`config.mk`:
```
export PLATFORM = ihp-sg13g2
export DESIGN_NAME = uart_loader_flat
export DESIGN_NICKNAME = d
export VERILOG_FILES = /design/src/rtl/uart_loader_pkg.sv /design/src/rtl/uart_loader_if.sv /design/src/rtl/uart_loader_byte_poller.sv /design/src/rtl/uart_loader.sv /design/src/flat_wrapper.sv
export SDC_FILE = /design/constraint.sdc
export NUM_CORES = 1
export LEC_CHECK = 0
export ABC_AREA = 0
export BUFFER_PORTS_ARGS = -buffer_cell sg13g2_buf_2
export CAP_MARGIN = 5
export CORE_MARGIN = 22
export CORE_UTILIZATION = 45
export DETAILED_ROUTE_END_ITERATION = 10
export GPL_TIMING_DRIVEN = 1
export HOLD_SLACK_MARGIN = 0.15
export PLACE_DENSITY = 0.66
export SLEW_MARGIN = 5
export SYNTH_ARGS = -nofsm -noshare
export SYNTH_HDL_FRONTEND = slang
export SYNTH_HIERARCHICAL = 1
export SYNTH_SLANG_ARGS = --single-unit
```
`constraint.sdc`:
```
create_clock -name clk -period 2.4 [get_ports clk]
set_input_delay 0.36 -clock clk [delete_from_list [all_inputs] [get_ports clk]]
set_output_delay 0.36 -clock clk [all_outputs]
set_load 0.02 [all_outputs]
```
`src/rtl/uart_loader_pkg.sv`:
```
// Shared types and constants for the UART download loader: FSM encodings,
// response bytes, UART receive-register field positions and the checksum helper.
package loader_pkg;

  typedef enum logic [2:0] {
    ST_IDLE = 3'd0,
    ST_HDR  = 3'd1,
    ST_DATA = 3'd2,
    ST_MEMW = 3'd3,
    ST_SUM  = 3'd4,
    ST_RESP = 3'd5,
    ST_GO   = 3'd6
  } ld_state_e;

  typedef enum logic [1:0] {
    PS_IDLE   = 2'd0,
    PS_REQ    = 2'd1,
    PS_SAMPLE = 2'd2
  } poll_state_e;

  localparam logic [7:0] RESP_OK  = 8'h4B;
  localparam logic [7:0] RESP_ERR = 8'h45;
  localparam logic [7:0] RESP_TO  = 8'h54;

  localparam int RX_FLAG_BIT = 15;
  localparam int RX_BYTE_MSB = 7;
  localparam int RX_BYTE_LSB = 0;

  function automatic logic [7:0] sum8(input logic [7:0] acc, input logic [7:0] b);
    return acc + b;
  endfunction

endpackage

```
`src/rtl/uart_loader_if.sv`:
```
// Bus interfaces of the loader: UART register port and memory write port.
interface loader_uart_if;
  logic        uart_valid;
  logic        uart_wmask;
  logic [31:0] uart_wdata;
  logic        uart_ready;
  logic [31:0] uart_rdata;

  modport master (output uart_valid, uart_wmask, uart_wdata, input uart_ready, uart_rdata);
  modport slave  (input uart_valid, uart_wmask, uart_wdata, output uart_ready, uart_rdata);
endinterface

interface loader_mem_if;
  logic        mem_valid;
  logic        mem_ready;
  logic [31:0] mem_addr;
  logic [31:0] mem_wdata;
  logic [3:0]  mem_wstrb;

  modport master (output mem_valid, mem_addr, mem_wdata, mem_wstrb, input mem_ready);
  modport slave  (input mem_valid, mem_addr, mem_wdata, mem_wstrb, output mem_ready);
endinterface

```
`src/rtl/uart_loader_byte_poller.sv`:
```
// Two-cycle UART receive poll (request, then sample) plus the inter-byte
// timeout counter. Delivers one byte per byte_valid pulse.
module uart_byte_poller
  import loader_pkg::*;
#(
  parameter int TIMEOUT_CYCLES = 1000000,
  parameter int TO_W           = 20
) (
  input  logic       clk,
  input  logic       resetn,
  input  logic       start,
  input  logic       tmo_en,
  input  logic       rx_flag,
  input  logic [7:0] rx_data,
  output logic       poll_valid,
  output logic [7:0] rx_byte,
  output logic       byte_valid,
  output logic       timeout,
  output logic       idle
);

  poll_state_e     state_q, state_d;
  logic            valid_q, valid_d;
  logic [7:0]      byte_q, byte_d;
  logic            bv_q, bv_d;
  logic            to_q, to_d;
  logic [TO_W-1:0] cnt_q, cnt_d;

  // Poll sequencing and timeout counting; no new poll in the cycle a byte is handed over.
  always_comb begin
    state_d = state_q;
    byte_d  = byte_q;
    bv_d    = 1'b0;
    to_d    = 1'b0;
    cnt_d   = cnt_q;
    case (state_q)
      PS_IDLE: begin
        if (start && !bv_q) state_d = PS_REQ;
        else                state_d = PS_IDLE;
      end
      PS_REQ: state_d = PS_SAMPLE;
      PS_SAMPLE: begin
        if (rx_flag) begin
          bv_d    = 1'b1;
          byte_d  = rx_data;
          state_d = PS_IDLE;
        end else if (start) begin
          state_d = PS_REQ;
        end else begin
          state_d = PS_IDLE;
        end
      end
      default: state_d = PS_IDLE;
    endcase
    valid_d = (state_d == PS_REQ);
    if (!tmo_en || bv_d) begin
      cnt_d = '0;
    end else if (cnt_q == TO_W'(TIMEOUT_CYCLES - 1)) begin
      cnt_d = '0;
      to_d  = 1'b1;
    end else begin
      cnt_d = cnt_q + TO_W'(1);
    end
  end

  // Poller state registers.
  always_ff @(posedge clk or negedge resetn) begin
    if (!resetn) begin
      state_q <= PS_IDLE;
      valid_q <= 1'b0;
      byte_q  <= 8'h00;
      bv_q    <= 1'b0;
      to_q    <= 1'b0;
      cnt_q   <= '0;
    end else begin
      state_q <= state_d;
      valid_q <= valid_d;
      byte_q  <= byte_d;
      bv_q    <= bv_d;
      to_q    <= to_d;
      cnt_q   <= cnt_d;
    end
  end

  assign poll_valid = valid_q;
  assign rx_byte    = byte_q;
  assign byte_valid = bv_q;
  assign timeout    = to_q;
  assign idle       = (state_q == PS_IDLE);

endmodule

```
`src/rtl/uart_loader.sv`:
```
// Boot/download engine: parses ADDR/LEN/data/SUM frames from the UART, writes
// payload words to memory, answers with a status byte and can issue a jump.
module uart_loader
  import loader_pkg::*;
#(
  parameter int TIMEOUT_CYCLES = 1000000,
  parameter int TO_W           = 20
) (
  input  logic                 clk,
  input  logic                 resetn,
  loader_uart_if.master        uart,
  loader_mem_if.master         mem,
  output logic                 boot_go,
  output logic [31:0]          boot_addr,
  output logic                 busy
);

  ld_state_e   state_q, state_d;
  logic [2:0]  cnt_q, cnt_d;
  logic [31:0] addr_q, addr_d;
  logic [15:0] len_q, len_d;
  logic [31:0] word_q, word_d;
  logic [7:0]  sum_q, sum_d;
  logic [7:0]  resp_q, resp_d;
  logic        jump_q, jump_d;
  logic        wr_q, wr_d;
  logic        memv_q, memv_d;
  logic        go_q, go_d;
  logic [31:0] baddr_q, baddr_d;
  logic        busy_q, busy_d;

  logic        poll_start_s, tmo_en_s, poll_valid_s, bv_s, to_s, p_idle_s;
  logic [7:0]  rx_byte_s;

  assign poll_start_s = (state_q == ST_IDLE) || (state_q == ST_HDR) ||
                        (state_q == ST_DATA) || (state_q == ST_SUM);
  assign tmo_en_s     = (state_q == ST_HDR) || (state_q == ST_DATA) || (state_q == ST_SUM);

  uart_byte_poller #(.TIMEOUT_CYCLES(TIMEOUT_CYCLES), .TO_W(TO_W)) u_poller (
    .clk        (clk),
    .resetn     (resetn),
    .start      (poll_start_s),
    .tmo_en     (tmo_en_s),
    .rx_flag    (uart.uart_rdata[RX_FLAG_BIT]),
    .rx_data    (uart.uart_rdata[RX_BYTE_MSB:RX_BYTE_LSB]),
    .poll_valid (poll_valid_s),
    .rx_byte    (rx_byte_s),
    .byte_valid (bv_s),
    .timeout    (to_s),
    .idle       (p_idle_s)
  );

  // Frame parser; jump_q remembers a LEN=0 frame because len_q also reaches 0 after data.
  always_comb begin
    state_d = state_q;
    cnt_d   = cnt_q;
    addr_d  = addr_q;
    len_d   = len_q;
    word_d  = word_q;
    sum_d   = sum_q;
    resp_d  = resp_q;
    jump_d  = jump_q;
    wr_d    = wr_q;
    memv_d  = memv_q;
    go_d    = 1'b0;
    baddr_d = baddr_q;
    case (state_q)
      ST_IDLE: begin
        if (bv_s) begin
          addr_d  = {24'h000000, rx_byte_s[7:2], 2'b00};
          sum_d   = rx_byte_s;
          cnt_d   = 3'd1;
          len_d   = 16'h0000;
          jump_d  = 1'b0;
          state_d = ST_HDR;
        end else begin
          state_d = ST_IDLE;
        end
      end
      ST_HDR: begin
        if (to_s) begin
          resp_d  = RESP_TO;
          state_d = ST_RESP;
        end else if (bv_s) begin
          sum_d = sum8(sum_q, rx_byte_s);
          cnt_d = cnt_q + 3'd1;
          case (cnt_q)
            3'd1:    addr_d[15:8]  = rx_byte_s;
            3'd2:    addr_d[23:16] = rx_byte_s;
            3'd3:    addr_d[31:24] = rx_byte_s;
            3'd4:    len_d[7:0]    = rx_byte_s;
            default: begin
              len_d[15:8] = rx_byte_s;
              cnt_d       = 3'd0;
              if ({rx_byte_s, len_q[7:0]} == 16'h0000) begin
                jump_d  = 1'b1;
                state_d = ST_SUM;
              end else begin
                state_d = ST_DATA;
              end
            end
          endcase
        end else begin
          state_d = ST_HDR;
        end
      end
      ST_DATA: begin
        if (to_s) begin
          resp_d  = RESP_TO;
          state_d = ST_RESP;
        end else if (bv_s) begin
          word_d[{cnt_q[1:0], 3'b000} +: 8] = rx_byte_s;
          sum_d = sum8(sum_q, rx_byte_s);
          if (cnt_q == 3'd3) begin
            cnt_d   = 3'd0;
            memv_d  = 1'b1;
            state_d = ST_MEMW;
          end else begin
            cnt_d = cnt_q + 3'd1;
          end
        end else begin
          state_d = ST_DATA;
        end
      end
      ST_MEMW: begin
        if (mem.mem_ready) begin
          memv_d  = 1'b0;
          addr_d  = addr_q + 32'd4;
          len_d   = len_q - 16'd1;
          state_d = (len_q == 16'd1) ? ST_SUM : ST_DATA;
        end else begin
          memv_d = 1'b1;
        end
      end
      ST_SUM: begin
        if (to_s) begin
          resp_d  = RESP_TO;
          state_d = ST_RESP;
        end else if (bv_s) begin
          resp_d  = (rx_byte_s == sum_q) ? RESP_OK : RESP_ERR;
          state_d = ST_RESP;
        end else begin
          state_d = ST_SUM;
        end
      end
      ST_RESP: begin
        // The write waits for any poll left over from a timeout to drain.
        if (wr_q) begin
          if (uart.uart_ready) begin
            wr_d = 1'b0;
            if ((resp_q == RESP_OK) && jump_q) begin
              go_d    = 1'b1;
              baddr_d = addr_q;
              state_d = ST_GO;
            end else begin
              state_d = ST_IDLE;
            end
          end else begin
            wr_d = 1'b1;
          end
        end else if (p_idle_s) begin
          wr_d = 1'b1;
        end else begin
          wr_d = 1'b0;
        end
      end
      ST_GO:   state_d = ST_IDLE;
      default: state_d = ST_IDLE;
    endcase
    busy_d = (state_d != ST_IDLE);
  end

  // Loader state and registered outputs.
  always_ff @(posedge clk or negedge resetn) begin
    if (!resetn) begin
      state_q <= ST_IDLE;
      cnt_q   <= 3'd0;
      addr_q  <= 32'h0;
      len_q   <= 16'h0;
      word_q  <= 32'h0;
      sum_q   <= 8'h00;
      resp_q  <= 8'h00;
      jump_q  <= 1'b0;
      wr_q    <= 1'b0;
      memv_q  <= 1'b0;
      go_q    <= 1'b0;
      baddr_q <= 32'h0;
      busy_q  <= 1'b0;
    end else begin
      state_q <= state_d;
      cnt_q   <= cnt_d;
      addr_q  <= addr_d;
      len_q   <= len_d;
      word_q  <= word_d;
      sum_q   <= sum_d;
      resp_q  <= resp_d;
      jump_q  <= jump_d;
      wr_q    <= wr_d;
      memv_q  <= memv_d;
      go_q    <= go_d;
      baddr_q <= baddr_d;
      busy_q  <= busy_d;
    end
  end

  assign uart.uart_valid = wr_q | poll_valid_s;
  assign uart.uart_wmask = wr_q;
  assign uart.uart_wdata = wr_q ? {24'h000000, resp_q} : 32'h0;
  assign mem.mem_valid   = memv_q;
  assign mem.mem_addr    = addr_q;
  assign mem.mem_wdata   = word_q;
  assign mem.mem_wstrb   = memv_q ? 4'hF : 4'h0;
  assign boot_go         = go_q;
  assign boot_addr       = baddr_q;
  assign busy            = busy_q;

endmodule
```
`src/flat_wrapper.sv`:
```
// flat-port wrapper written by rule: the top's interface ports become plain ports
module uart_loader_flat import loader_pkg::*;
#(
  parameter int TIMEOUT_CYCLES = 1000000,
  parameter int TO_W           = 20
)
  (clk, resetn, boot_go, boot_addr, busy, uart_uart_valid, uart_uart_wmask, uart_uart_wdata, uart_uart_ready, uart_uart_rdata, mem_mem_valid, mem_mem_addr, mem_mem_wdata, mem_mem_wstrb, mem_mem_ready);
  loader_uart_if uart_i ();
  loader_mem_if mem_i ();
  input  logic clk;
  input  logic resetn;
  output logic boot_go;
  output logic [31:0] boot_addr;
  output logic busy;
  output wire logic [$bits(uart_i.uart_valid)-1:0] uart_uart_valid;
  output wire logic [$bits(uart_i.uart_wmask)-1:0] uart_uart_wmask;
  output wire logic [$bits(uart_i.uart_wdata)-1:0] uart_uart_wdata;
  input wire logic [$bits(uart_i.uart_ready)-1:0] uart_uart_ready;
  input wire logic [$bits(uart_i.uart_rdata)-1:0] uart_uart_rdata;
  output wire logic [$bits(mem_i.mem_valid)-1:0] mem_mem_valid;
  output wire logic [$bits(mem_i.mem_addr)-1:0] mem_mem_addr;
  output wire logic [$bits(mem_i.mem_wdata)-1:0] mem_mem_wdata;
  output wire logic [$bits(mem_i.mem_wstrb)-1:0] mem_mem_wstrb;
  input wire logic [$bits(mem_i.mem_ready)-1:0] mem_mem_ready;
  assign uart_uart_valid = uart_i.uart_valid;
  assign uart_uart_wmask = uart_i.uart_wmask;
  assign uart_uart_wdata = uart_i.uart_wdata;
  assign uart_i.uart_ready = uart_uart_ready;
  assign uart_i.uart_rdata = uart_uart_rdata;
  assign mem_mem_valid = mem_i.mem_valid;
  assign mem_mem_addr = mem_i.mem_addr;
  assign mem_mem_wdata = mem_i.mem_wdata;
  assign mem_mem_wstrb = mem_i.mem_wstrb;
  assign mem_i.mem_ready = mem_mem_ready;
  uart_loader #(.TIMEOUT_CYCLES(TIMEOUT_CYCLES), .TO_W(TO_W)) u_core (.clk(clk), .resetn(resetn), .uart(uart_i), .mem(mem_i), .boot_go(boot_go), .boot_addr(boot_addr), .busy(busy));
endmodule
```
* After elaboration in Yosys (flattened, before gate mapping)
Index checks and enable logic that the tools add are counted.
Word-level totals: register bits after elaboration 172, output and inout port bits 137
Cells by class: add/subtract/negate cells 6, equality and inequality tests 33, shifts and indexed selects 2, multiplexer cells 80, bitwise gates (word level) 2, reductions and logical operators 37
Operators with widths (number):
- $mux 8 | 12
- $pmux 24 s3 | 1
- $mux 16 | 4
- $mux 32 | 2
- $mux 3 | 20
- $mux 24 | 2
- $pmux 16 s3 | 1
- $pmux 8 s2 | 3
- $reduce_and 6->1 | 7
- $mux 20 | 2
- $add 32x3->32 const B | 1
- $bwmux 32 | 1
- $shift 8x7->32 const A | 1
- $shiftx 8x7->32 | 1
- $ne 2x2->1 const B | 14
- $mux 1 | 25
- $add 20x1->20 const B | 1
- $eq 20x20->1 const B | 1
- $pmux 3 s6 | 1
- $eq 16x1->1 const B | 1
- $logic_not 16->1 | 1
- $sub 16x1->16 const B | 1
- $eq 3x2->1 const B | 4
- $reduce_and 4->1 | 3
- other kinds (28) | 50

* Longest topological paths before layout
Gate-level depths: netlist of the first run.
word-level depth 8, depth in mapped cells 11

* Modules after synthesis
The synthesis of the first run kept the hierarchy.
By module, submodules not included:
- uart_loader | times used 1, cells each 871, area an instance 13356.4 um^2, sequential area each 6466.5 um^2
- uart_byte_poller | times used 1, cells each 134, area an instance 2719.8 um^2, sequential area each 1567.6 um^2

* Worst setup path before layout of the first run
Ideal clock, no wire load.
kind register -> register, start register u_core.addr_q[2], in the netlist u_core/mem.mem_addr[2], end register u_core.addr_q[31], in the netlist u_core/mem.mem_addr[31], data arrival time 1.546 ns, data required time 2.273 ns, path slack 0.727 ns, stages on the path, launching flop included 12, buffers on the path 3, period minus slack after synthesis 1.673 ns, path through dfrbpq_1 > buf_8 > and3_1 > buf_8 > nand4_1 > nor4_2 > and4_1 > buf_4 > nand3_1 > o21ai_1 > nand2b_1 > o21ai_1
On the way: cells in the longest elaborated chain, start to end 3
Ends and longest elaborated chain:
- start, declared | RTL line uart_loader.sv:20 | logic [31:0] addr_q, addr_d;
- start signal, assigned | RTL line uart_loader.sv:192 | addr_q <= addr_d;
- $add 32x3->32 | RTL line uart_loader.sv:128 | addr_d = addr_q + 32'd4;
- $mux 32 | RTL line uart_loader.sv:126 | if (mem.mem_ready) begin
- $pmux 24 s3 | RTL line uart_loader.sv:67 | case (state_q)
No other way between the ends. The select of a mux whose other input is x is not followed. A chain may end at the register's enable or synchronous reset.

* Worst setup path in the final report of the first run
Same ends and word-level chain as after synthesis.

==> metrics.csv, run 1 <==
metric,value,unit
pre-CTS setup slack,0.594,ns
Final WS setup,0.547,ns
RSZ-0062 raised after global routing,no,
yosys warns,5,
crit-path cells,and3_1 -> nand4_1 -> nor4_2 -> and4_1 -> nand3_1 -> o21ai_1 -> nand2b_1 -> o21ai_1,
routed wl Metal4,937,um
total grt overflow,0,
post-cts sizing count,0,
Setup CP Type,reg2reg,
failing checks,fanout limit,
chip height,233,um
synthesized area per cell,16.0,um^2
HPWL after DPL,25200,um
slowest CP cell,nand4_1,
num ports,173,
fin crit period,1.85,ns
Nets,1226,
"Reg clk slew, reported paths",0.02,ns
Worst Path Max Fanout,8,
Avg Vias per Cell,6.34,
status,"complete, but fails checks",
placed insts,1139,
initial antenna violation count,0,
uppermost layer routed,Metal4,
"Cell Area, Synth",16100,um^2
Worst Path Arrival,2.09,ns
vias in the first global route,7568,
worst relative slew slack,0.832,
die area,54300,um^2
Setup TNS Final,0,ns
Non-Filler Instances,1192,
proportion of layout cells with a drive suffix above 1,0.149,
max-cap violation count,0,
GR Util All Layers,0.0797,
Initial DRC Count,396,
CTS Buffer Depth,3,
endpoints failing hold,0,
First-pass DRT Iterations,5,
Final ANT Viol Nets,0,
CTS Buf Count,49,
startpoint of the worst hold path,uart_uart_rdata[6],
IO buf count,119,
Yosys cell types,36,
area growth from synthesis to layout,15.9,%
Power Density,562,nW/um^2
part of the Yosys area used for sequential elements,0.500,
Static Leak,1120,nW
CTS Hold Buffers Added,0,
Design Power,10.5,mW
Critical Path Sink Type,register,
r2r startpoint,u_core/mem.mem_addr[2],
Worst VDD drop,15100,uV
CTS tree,done,
Max Slew Vio Count,0,
crit path launch type,register,
fmax,540,MHz
Most used DFF post-synth,dfrbpq_1,
final weighted congestion in routability-driven placement,0.547,
first-pass GRT wire length,50800,um
Least-Margin Pin Slew,0.422,ns
H-tree depth,5,
max incr delay on CP,0.29,ns
Critical path origin,u_core/mem.mem_addr[2],
most frequent cells in the layout,"dfrbpq_1, o21ai_1, buf_2, buf_1, nand2_1",
antenna fix cells,0,
DRC errors left,0,
Synth Register Bits,164,
"most common cell after layout, fill and taps aside",dfrbpq_1,
DR vias,7562,
CP most frequent cell,o21ai_1,
std cell rows,49,
final setup fails,0,
period utilization,0.772,
CORE AREA,34900,um^2
Syn Inst Count,1005,
DRT Metal2 WL,16700,um
Routed WL per cell,27.5,um
Hold Path Class,in2reg,
# Post-CTS Setup Buffers,0,
# Taps,0,
pin count of the biggest net entering global routing,17,
Root Driver,buf_8,
WP data required,2.64,ns
Starting Density,0.460,
chip width,233,um
CTS Sinks,164,
Final Skew,0.0122,ns
final WL,32800,um
pins over their fanout limit,1,
final hold slack,0.187,ns
Clock Latency Late Sink,0.38,ns
length of routed Metal3 wiring,15200,um
## where the power goes
group / internal (mW) / total (mW) / switching [mW]
sequential: 4.53 / 4.97 / 0.437
combinational: 0.958 / 2.64 / 1.68
clock: 1.98 / 2.87 / 0.887
total: 7.47 / 10.5 / 3.00
## flip-flops by register name, summed over array words and instances (netlist names)
signal and flops:
u_core/u_poller/state_q 1, u_core/jump_q 1, u_core/u_poller/cnt_q 20, u_core/busy 1, u_core/len_q 16, u_core/u_poller/poll_valid 1
u_core/mem.mem_valid 1, u_core/mem.mem_wdata 32, u_core/cnt_q 3, u_core/sum_q 8, u_core/boot_go 1, u_core/u_poller/timeout 1
u_core/u_poller/byte_valid 1, u_core/u_poller/rx_byte 8, u_core/state_q 3, u_core/mem.mem_addr 30, u_core/resp_q 5, u_core/uart.uart_wmask 1
u_core/boot_addr 30
## worst max-delay path, delay by kind of cell (launching register included)
family           cells  cell delay, ns
AO/OA/AOI/OAI        2            0.17
AND/OR/NAND/NOR      6            1.30
flip-flops           1            0.25
## synthesized netlist by cell type, types with 10 or more instances
| library cell | count | share of area |
|---|---|---|
| nor4_1 | 10 | 0.0068 |
| nand2_1 | 88 | 0.040 |
| xor2_1 | 10 | 0.0090 |
| nand2b_1 | 21 | 0.012 |
| inv_1 | 51 | 0.017 |
| or2_1 | 16 | 0.0090 |
| nor2_1 | 77 | 0.035 |
| and3_1 | 10 | 0.0079 |
| a22oi_1 | 32 | 0.022 |
| nor3_1 | 30 | 0.017 |
| mux2_1 | 49 | 0.055 |
| a221oi_1 | 15 | 0.014 |
| nand3_1 | 26 | 0.015 |
| buf_1 | 92 | 0.042 |
| dfrbpq_1 | 164 | 0.50 |
| o21ai_1 | 146 | 0.082 |
| and2_1 | 20 | 0.011 |
| a21oi_1 | 61 | 0.034 |
| nand4_1 | 11 | 0.0074 |
| nor2b_1 | 11 | 0.0062 |
## cells by family (layout without fill, tap and decap cells)
kind of cell	Yosys count	in the layout	synth area share
AOI/OAI and AO/OA	263	263	0.159
xor gates and xnor gates	18	18	0.0163
buffers and inverters	163	321	0.0781
DFF	164	164	0.500
muxes	50	50	0.0565
other	1	30	0.000451
and+or+nand+nor	346	346	0.190
## stage by stage
step / cell area (um^2) / utilization
2_1_floorplan: 16300 / -
3_3_place_gp: 17100 / 0.490
3_5_place_dp: 17100 / 0.490
4_1_cts: 18600 / 0.533
5_1_grt: 18600 / 0.533
6_report: 18600 / 0.533
## area by class of cell
class | count | area [um^2]
fill | 1972 | 16300
sequential | 164 | 8030
multi-input combinational | 677 | 6780
timing repair buffer | 217 | 1790
clock buffer | 49 | 1500
inverter | 51 | 278
tie | 30 | 218
clock inverter | 4 | 21.8
## final timing paths
check,to,slack [ns],depth (start not counted)
hold / removal,u_core/u_poller/rx_byte[6],0.19,2
max in group asynchronous,u_core/boot_addr[5],1.42,4
min in group asynchronous,u_core/boot_addr[27],0.25,1
hold reg to reg,u_core/mem.mem_wdata[17],0.28,2
setup reg to reg,u_core/mem.mem_addr[31],0.55,8
setup / recovery,u_core/mem.mem_addr[31],0.55,8
## per-layer routing
layer,global-route usage,vias up
Metal1,-,3907
Metal2,0.194,3501
Metal3,0.131,154
Metal4,0.00113,0
Metal5,0,-
Power figures use the tool's default switching activity.
==> inputs of run 2 (changes only) <==
Settings changed: PLACE_DENSITY 0.66 to 0.69.
Clock period 2.4 ns to 1.6 ns, I/O delays scaled along.
==> run 2 against run 1 <==
Net effect:
- the run still ends with fanout limit unresolved
- core utilization up 1.9 points
- worst setup slack worse by 0.47 ns
- first-iteration DRC count rose by 20%
- critical path depth unchanged
- global-route usage is 0.34 points higher
- sequential power up 49%
- clock-buffer cell count up 1
- flip-flop and latch count is the same
- clock power is 51% higher
- largest power group unchanged
==> metrics.csv, run 2 (synthesis results as in run 1) <==
metric,value,unit,change
status,"complete, but fails checks",,
failing checks,fanout limit,,
DR vias,7924,,+4.8%
vias in the first global route,7793,,+3.0%
WHS Endpoint,u_core/uart.uart_wmask,,
Routed WL per cell,27.3,um,-0.65%
CP most frequent cell,o21ai_1,,
H-tree depth,5,,unchanged
Fillers,1920,,-2.6%
antenna fix cells,0,,unchanged
Reg area,8040,um^2,about the same
"delay-heaviest family, CP",compound AO/OA/AOI/OAI gates,,
slowest CP cell,or4_1,,
max reg flops,32,,unchanged
Power Density,832,nW/um^2,+48%
chip height,233,um,unchanged
initial antenna violation count,0,,unchanged
CORE AREA,34900,um^2,unchanged
total grt overflow,0,,unchanged
CTS Buf Count,49,,unchanged
Starting Density,0.460,,unchanged
chip width,233,um,unchanged
Final Util,0.553,,+0.0195
endpoints failing hold,0,,unchanged
WP data required,1.85,ns,-0.79 ns
DRC errors left,0,,unchanged
"Non-Filler Cell Area, Final",19300,um^2,+3.7%
first-pass GRT wire length,53000,um,+4.3%
Initial DRC Count,477,,+20%
RSZ-0062 raised after global routing,yes,,
num ports,173,,unchanged
final WL,34400,um,+4.9%
Nets,1291,,+5.3%
std cell rows,49,,unchanged
"Reg clk slew, reported paths",0.03,ns,about the same
Critical Path Sink Type,register,,
Final Skew,0.0188,ns,+0.00660 ns
pin count of the biggest net entering global routing,17,,unchanged
Worst Path Max Fanout,5,,-3
reg2reg setup slack,0.07,ns,-0.47 ns
GR Util All Layers,0.0831,,+0.00342
Clock Latency Late Sink,0.38,ns,about the same
final weighted congestion in routability-driven placement,0.548,,about the same
Hold Path Class,in2reg,,
Root Driver,buf_8,,
CTS Buffer Depth,3,,unchanged
FF-to-FF path depth,8,,unchanged
Worst VDD drop,16900,uV,+12%
Post-DP Area,17500,um^2,+2.5%
period utilization,0.955,,+0.183
area growth from synthesis to layout,20.1,%,
startpoint of the worst hold path,uart_uart_ready,,
CTS Sinks,164,,unchanged
First-pass DRT Iterations,5,,unchanged
proportion of layout cells with a drive suffix above 1,0.169,,+0.0200
"most common cell after layout, fill and taps aside",dfrbpq_1,,
max-cap violation count,0,,unchanged
worst flop-to-flop path endpoint,u_core/sum_q[7],,
Static Leak,1100,nW,-2.1%
Final ANT Viol Nets,0,,unchanged
CTS tree,done,,
Least-Margin Pin Slew,0.325,ns,-0.0968 ns
fmax,655,MHz,+21%
Max Slew Vio Count,0,,unchanged
Worst Path Arrival,1.78,ns,-0.31 ns
pins over their fanout limit,1,,unchanged
most frequent cells in the layout,"dfrbpq_1, o21ai_1, buf_2, buf_1, nand2_1",,
final setup fails,0,,unchanged
Worst Hold Depth,4,,+2
# Taps,0,,unchanged
crit-path cells,a21o_1 -> a221oi_1 -> nor3_1 -> or4_1 -> nor2_1 -> o21ai_1 -> mux2_1 -> o21ai_1,,
fin crit period,1.53,ns,-0.325 ns
die area,54300,um^2,unchanged
Design Power,16.1,mW,+53%
max incr delay on CP,0.24,ns,-0.05 ns
IO buf count,119,,unchanged
worst relative slew slack,0.870,,+0.0386
worst path bufs/invs,0,,unchanged
Avg Vias per Cell,6.30,,-0.71%
r2r startpoint,u_core/sum_q[1],,
crit path launch type,register,,
HPWL after DPL,26200,um,+4.2%
multi-input logic area,6790,um^2,+0.13%
Setup CP Type,reg2reg,,
## run 2: layout make-up
type,count,area share
Tie cell,30,0.0113
Inverter,51,0.0144
Sequential cell,164,0.416
Multi-Input combinational cell,677,0.352
Timing Repair Buffer,282,0.127
Clock inverter,4,0.00113
Clock buffer,50,0.0783
## run 2: worst reg2reg max path, stage delays in order (launching register included)
cell and delay [ns]:
dfrbpq_1 0.21, a21o_1 0.13, a221oi_1 0.22, nor3_1 0.10
or4_1 0.24, nor2_1 0.13, o21ai_1 0.15, mux2_1 0.16
o21ai_1 0.08
## run 2: worst max path at each step
stage | start | end | slack [ns] | cells past startpoint
floorplan | u_core/mem.mem_addr[2] | u_core/mem.mem_addr[31] | 0.02 | 11
global placement | u_core/sum_q[1] | u_core/sum_q[7] | 0.1 | 8
detailed placement | u_core/sum_q[1] | u_core/sum_q[7] | 0.06 | 8
CTS | u_core/mem.mem_addr[3] | u_core/mem.mem_addr[31] | 0.06 | 8
global route | u_core/mem.mem_addr[7] | u_core/mem.mem_addr[30] | -0.03 | 8
finish | u_core/sum_q[1] | u_core/sum_q[7] | 0.07 | 8
## run 2: timing repair
item                                    4_1_cts  5_1_grt
setup buffers                                 0        9
gates resized for setup                       0       10
hold buffers                                 10        0
endpoints found under the setup margin        0        9
hold endpoints to repair                     11        0
## run 2: report_power, final
part | internal, mW | switching (mW)
Clock | 2.98 | 1.37
Combinational | 1.63 | 2.70
Sequential | 6.80 | 0.590
## run 2: metal layers
| metal | GRT usage | part of all wire | vias up | routed length, um |
|---|---|---|---|---|
| Metal2 | 0.210 | 0.53 | 3631 | 18100 |
| Metal4 | 0.00113 | 0.038 | 4 | 1300 |
| Metal1 | - | - | 4055 | - |
| Metal5 | 0 | 0.0012 | - | 41 |
| Metal3 | 0.130 | 0.43 | 234 | 14900 |
## run 2: metrics by stage
step / TNS, ns / setup slack, ns / instances / hold slack [ns]
after floorplan: 0 / 0.0168 / 1034 / 0.261
after global placement: 0 / 0.0967 / 1185 / 0.271
after detailed placement: 0 / 0.0623 / 1185 / 0.275
after CTS: 0 / 0.0553 / 1249 / 0.153
after global routing: -0.0304 / -0.0253 / 1258 / 0.186
final: 0 / 0.0724 / 1258 / 0.165
==> inputs of run 3 (changes only) <==
Settings changed: ABC_AREA 0 to 1, PLACE_DENSITY 0.69 to 0.7.
==> run 3 against run 2 <==
Net effect:
- the run ends with fanout limit, setup timing unresolved
- non-clock buffer count increased by 16
- combinational power up 14%
- synthesized cell count shrank 2.3%
- worst setup slack worse by 0.24 ns
==> metrics.csv, run 3 <==
metric,value,unit,change
Post-DP Area,16700,um^2,-4.8%
final weighted congestion in routability-driven placement,0.551,,+0.53%
post-synth top area share,0.547,,+0.0472
Power Density,909,nW/um^2,+9.3%
final hold slack,0.286,ns,+0.120 ns
sw frac,0.293,,+0.00327
most common cell in the netlist,nor2_1,,
placed insts,1209,,+2.0%
synth top area cells,"dfrbpq_1, nor2_1, nand2_1",,
Final WS setup,-0.164,ns,-0.237 ns
CTS tree,done,,
period utilization,1.10,,+0.148
crit-path cells,nand3_1 -> nor3_2 -> nand4_1 -> nor3_2 -> nand4_1 -> nor3_2 -> nand4_1 -> nor3_2 -> buf_2 -> nand2_2 -> nand2_2 -> nand3_1 -> a22oi_1,,
fin crit period,1.76,ns,+0.237 ns
Final ANT Viol Nets,0,,unchanged
Net Switching,4.98,mW,+6.9%
"Reg clk slew, reported paths",0.03,ns,about the same
Final Util,0.583,,+0.0302
Setup TNS Final,-0.661,ns,-0.661 ns
main combinational cell family by area after synthesis,simple AND/OR/NAND/NOR gates,,
internal power,12.0,mW,+5.3%
"most common cell after layout, fill and taps aside",nor2_1,,
DR vias,7439,,-6.1%
Synth area leader,dfrbpq_1,,
num ports,173,,unchanged
Fillers,1737,,-9.5%
Root Driver,buf_8,,
slowest CP cell,dfrbpq_2,,
crit path launch type,register,,
Non-Filler Instances,1296,,+3.0%
First-pass DRT Iterations,4,,-1
GR Util All Layers,0.0828,,-0.000281
Starting Density,0.458,,-0.00196
final setup fails,5,,+5
Synth Register Bits,164,,unchanged
Clock Latency Late Sink,0.37,ns,about the same
Worst VDD drop,17500,uV,+3.7%
max incr delay on CP,0.18,ns,-0.06 ns
Synth top cells by count,"nor2_1, dfrbpq_1, inv_1",,
Syn Inst Count,982,,-2.3%
Final Skew,0.00733,ns,-0.0115 ns
Most used DFF post-synth,dfrbpq_1,,
IO buf count,119,,unchanged
pre-CTS setup slack,-0.135,ns,-0.197 ns
pins over their fanout limit,1,,unchanged
CORE AREA,32100,um^2,-8.2%
Hold Path Class,reg2reg,,
XOR/XNOR share of the synthesized area,0.0128,,-0.00341
Avg Vias per Cell,5.74,,-8.9%
failing checks,"fanout limit, setup timing",,
Yosys cell types,31,,-14%
r2r startpoint,u_core/mem.mem_addr[4],,
total grt overflow,0,,unchanged
WP data required,1.84,ns,about the same
combinational power share,0.289,,+0.020
Static Leak,953,nW,-13%
Critical Path Sink Type,register,,
Setup CP Type,reg2reg,,
"delay-heaviest family, CP",simple AND/OR/NAND/NOR gates,,
HPWL after DPL,24300,um,-7.2%
synthesized area per cell,15.0,um^2,-6.5%
most frequent cells in the layout,"nor2_1, dfrbpq_1, buf_1, inv_1, buf_2",,
CTS Buf Count,49,,unchanged
pin count of the biggest net entering global routing,17,,unchanged
Reg area,8050,um^2,about the same
"Cell Area, Synth",14700,um^2,-8.6%
status,"complete, but fails checks",,
vias in the first global route,7463,,-4.2%
post-synthesis compound-gate area fraction,0.131,,-0.0281
std cell rows,47,,-4.1%
Routed WL per cell,24.5,um,-10%
chip width,225,um,-3.6%
initial antenna violation count,0,,unchanged
CTS Sinks,164,,unchanged
Sequential Power Share,0.457,,-0.003
Max Slew Vio Count,0,,unchanged
Worst Path Arrival,2.01,ns,+0.23 ns
area growth from synthesis to layout,27.2,%,
CTS Buffer Depth,3,,unchanged
die area,50500,um^2,-7.0%
Initial DRC Count,352,,-26%
chip height,225,um,-3.6%
endpoints failing hold,0,,unchanged
yosys warns,5,,unchanged
Critical path origin,u_core/mem.mem_addr[4],,
"Non-Filler Cell Area, Final",18700,um^2,-3.2%
H-tree depth,5,,unchanged
Design Power,17.0,mW,+5.8%
first-pass GRT wire length,49200,um,-7.2%
Least-Margin Pin Slew,0.367,ns,+0.0419 ns
Nets,1329,,+2.9%
post-synthesis simple-gate area fraction,0.214,,+0.0238
RSZ-0062 raised after global routing,yes,,
fmax,567,MHz,-13%
proportion of synthesized area in mux cells,0.00988,,-0.0467
multi-input logic area,5480,um^2,-19%
startpoint of the worst hold path,u_core/mem.mem_wdata[17],,
CP most frequent cell,nor3_2,,
clock share of power,0.254,,-0.017
worst relative slew slack,0.854,,-0.0167
# Taps,0,,unchanged
worst path bufs/invs,1,,+1
proportion of layout cells with a drive suffix above 1,0.184,,+0.0151
DRC errors left,0,,unchanged
max-cap violation count,0,,unchanged
part of the Yosys area used for sequential elements,0.547,,+0.0472
Worst Path Max Fanout,3,,-2
final WL,31700,um,-7.6%
max reg flops,32,,unchanged
antenna fix cells,0,,unchanged
run 3: cell types whose count changed after synthesis, moves of 15 or more:
cell / previous run / this run
nand2_1: 88 / 109
mux2_1: 49 / 8
a221oi_1: 15 / 0
nor2_1: 77 / 166
inv_1: 51 / 138
a21oi_1: 61 / 83
o21ai_1: 146 / 77
buf_1: 92 / 66
or2_1: 16 / 0
and2_1: 20 / 1
run 3: tightest hold or removal path: stages, from the launching register on:
cell      delay [ns]
dfrbpq_1        0.17
nand2_1         0.04
o21ai_1         0.04
run 3: routing by layer:
layer	GRT usage	routed length, um	vias to the layer above
Metal5	0	0	-
Metal4	0	745	0
Metal2	0.209	17200	3386
Metal1	-	-	3915
Metal3	0.131	13800	138
run 3: path summary, 6_finish.rpt:
path	end	slack, ns	cells past startpoint
setup / recovery	u_core/mem.mem_addr[30]	-0.16	13
hold / removal	u_core/mem.mem_wdata[17]	0.29	2
setup reg to reg	u_core/mem.mem_addr[30]	-0.16	13
hold reg to reg	u_core/mem.mem_wdata[17]	0.29	2
max in group asynchronous	u_core/mem.mem_addr[17]	0.57	4
min in group asynchronous	u_core/len_q[3]	0.51	2
run 3: repair_timing:
action / 4_1_cts / 5_1_grt
resized for setup: 8 / 21
pin swaps: 7 / 12
hold buffers: 12 / 0
setup endpoints to repair: 12 / 33
setup buffers: 8 / 15
hold endpoints to repair: 14 / 0
run 3: kinds of logic after synthesis:
family / count (synthesis)
AND/OR/NAND/NOR: 387
buffers and inverters: 206
AO/OA/AOI/OAI: 203
flip-flops: 164
XOR/XNOR: 13
multiplexers: 8
other: 1
run 3: layout make-up:
type	count	area share
clock buffers	50	0.0809
clock inverters	4	0.00117
flip-flops and latches	164	0.430
inverters	139	0.0410
tie cells	30	0.0117
repair buffers	298	0.141
multi-input cells	611	0.293
run 3: power by group through the flow:
stage	logic [mW]	registers, mW	clock network [mW]
final	4.91	7.76	4.32
after global routing	5.46	7.86	4.55
after CTS	4.78	7.76	4.36
after detailed placement	4.71	7.79	0
after global placement	4.64	7.76	0
after floorplan	2.54	8.04	0
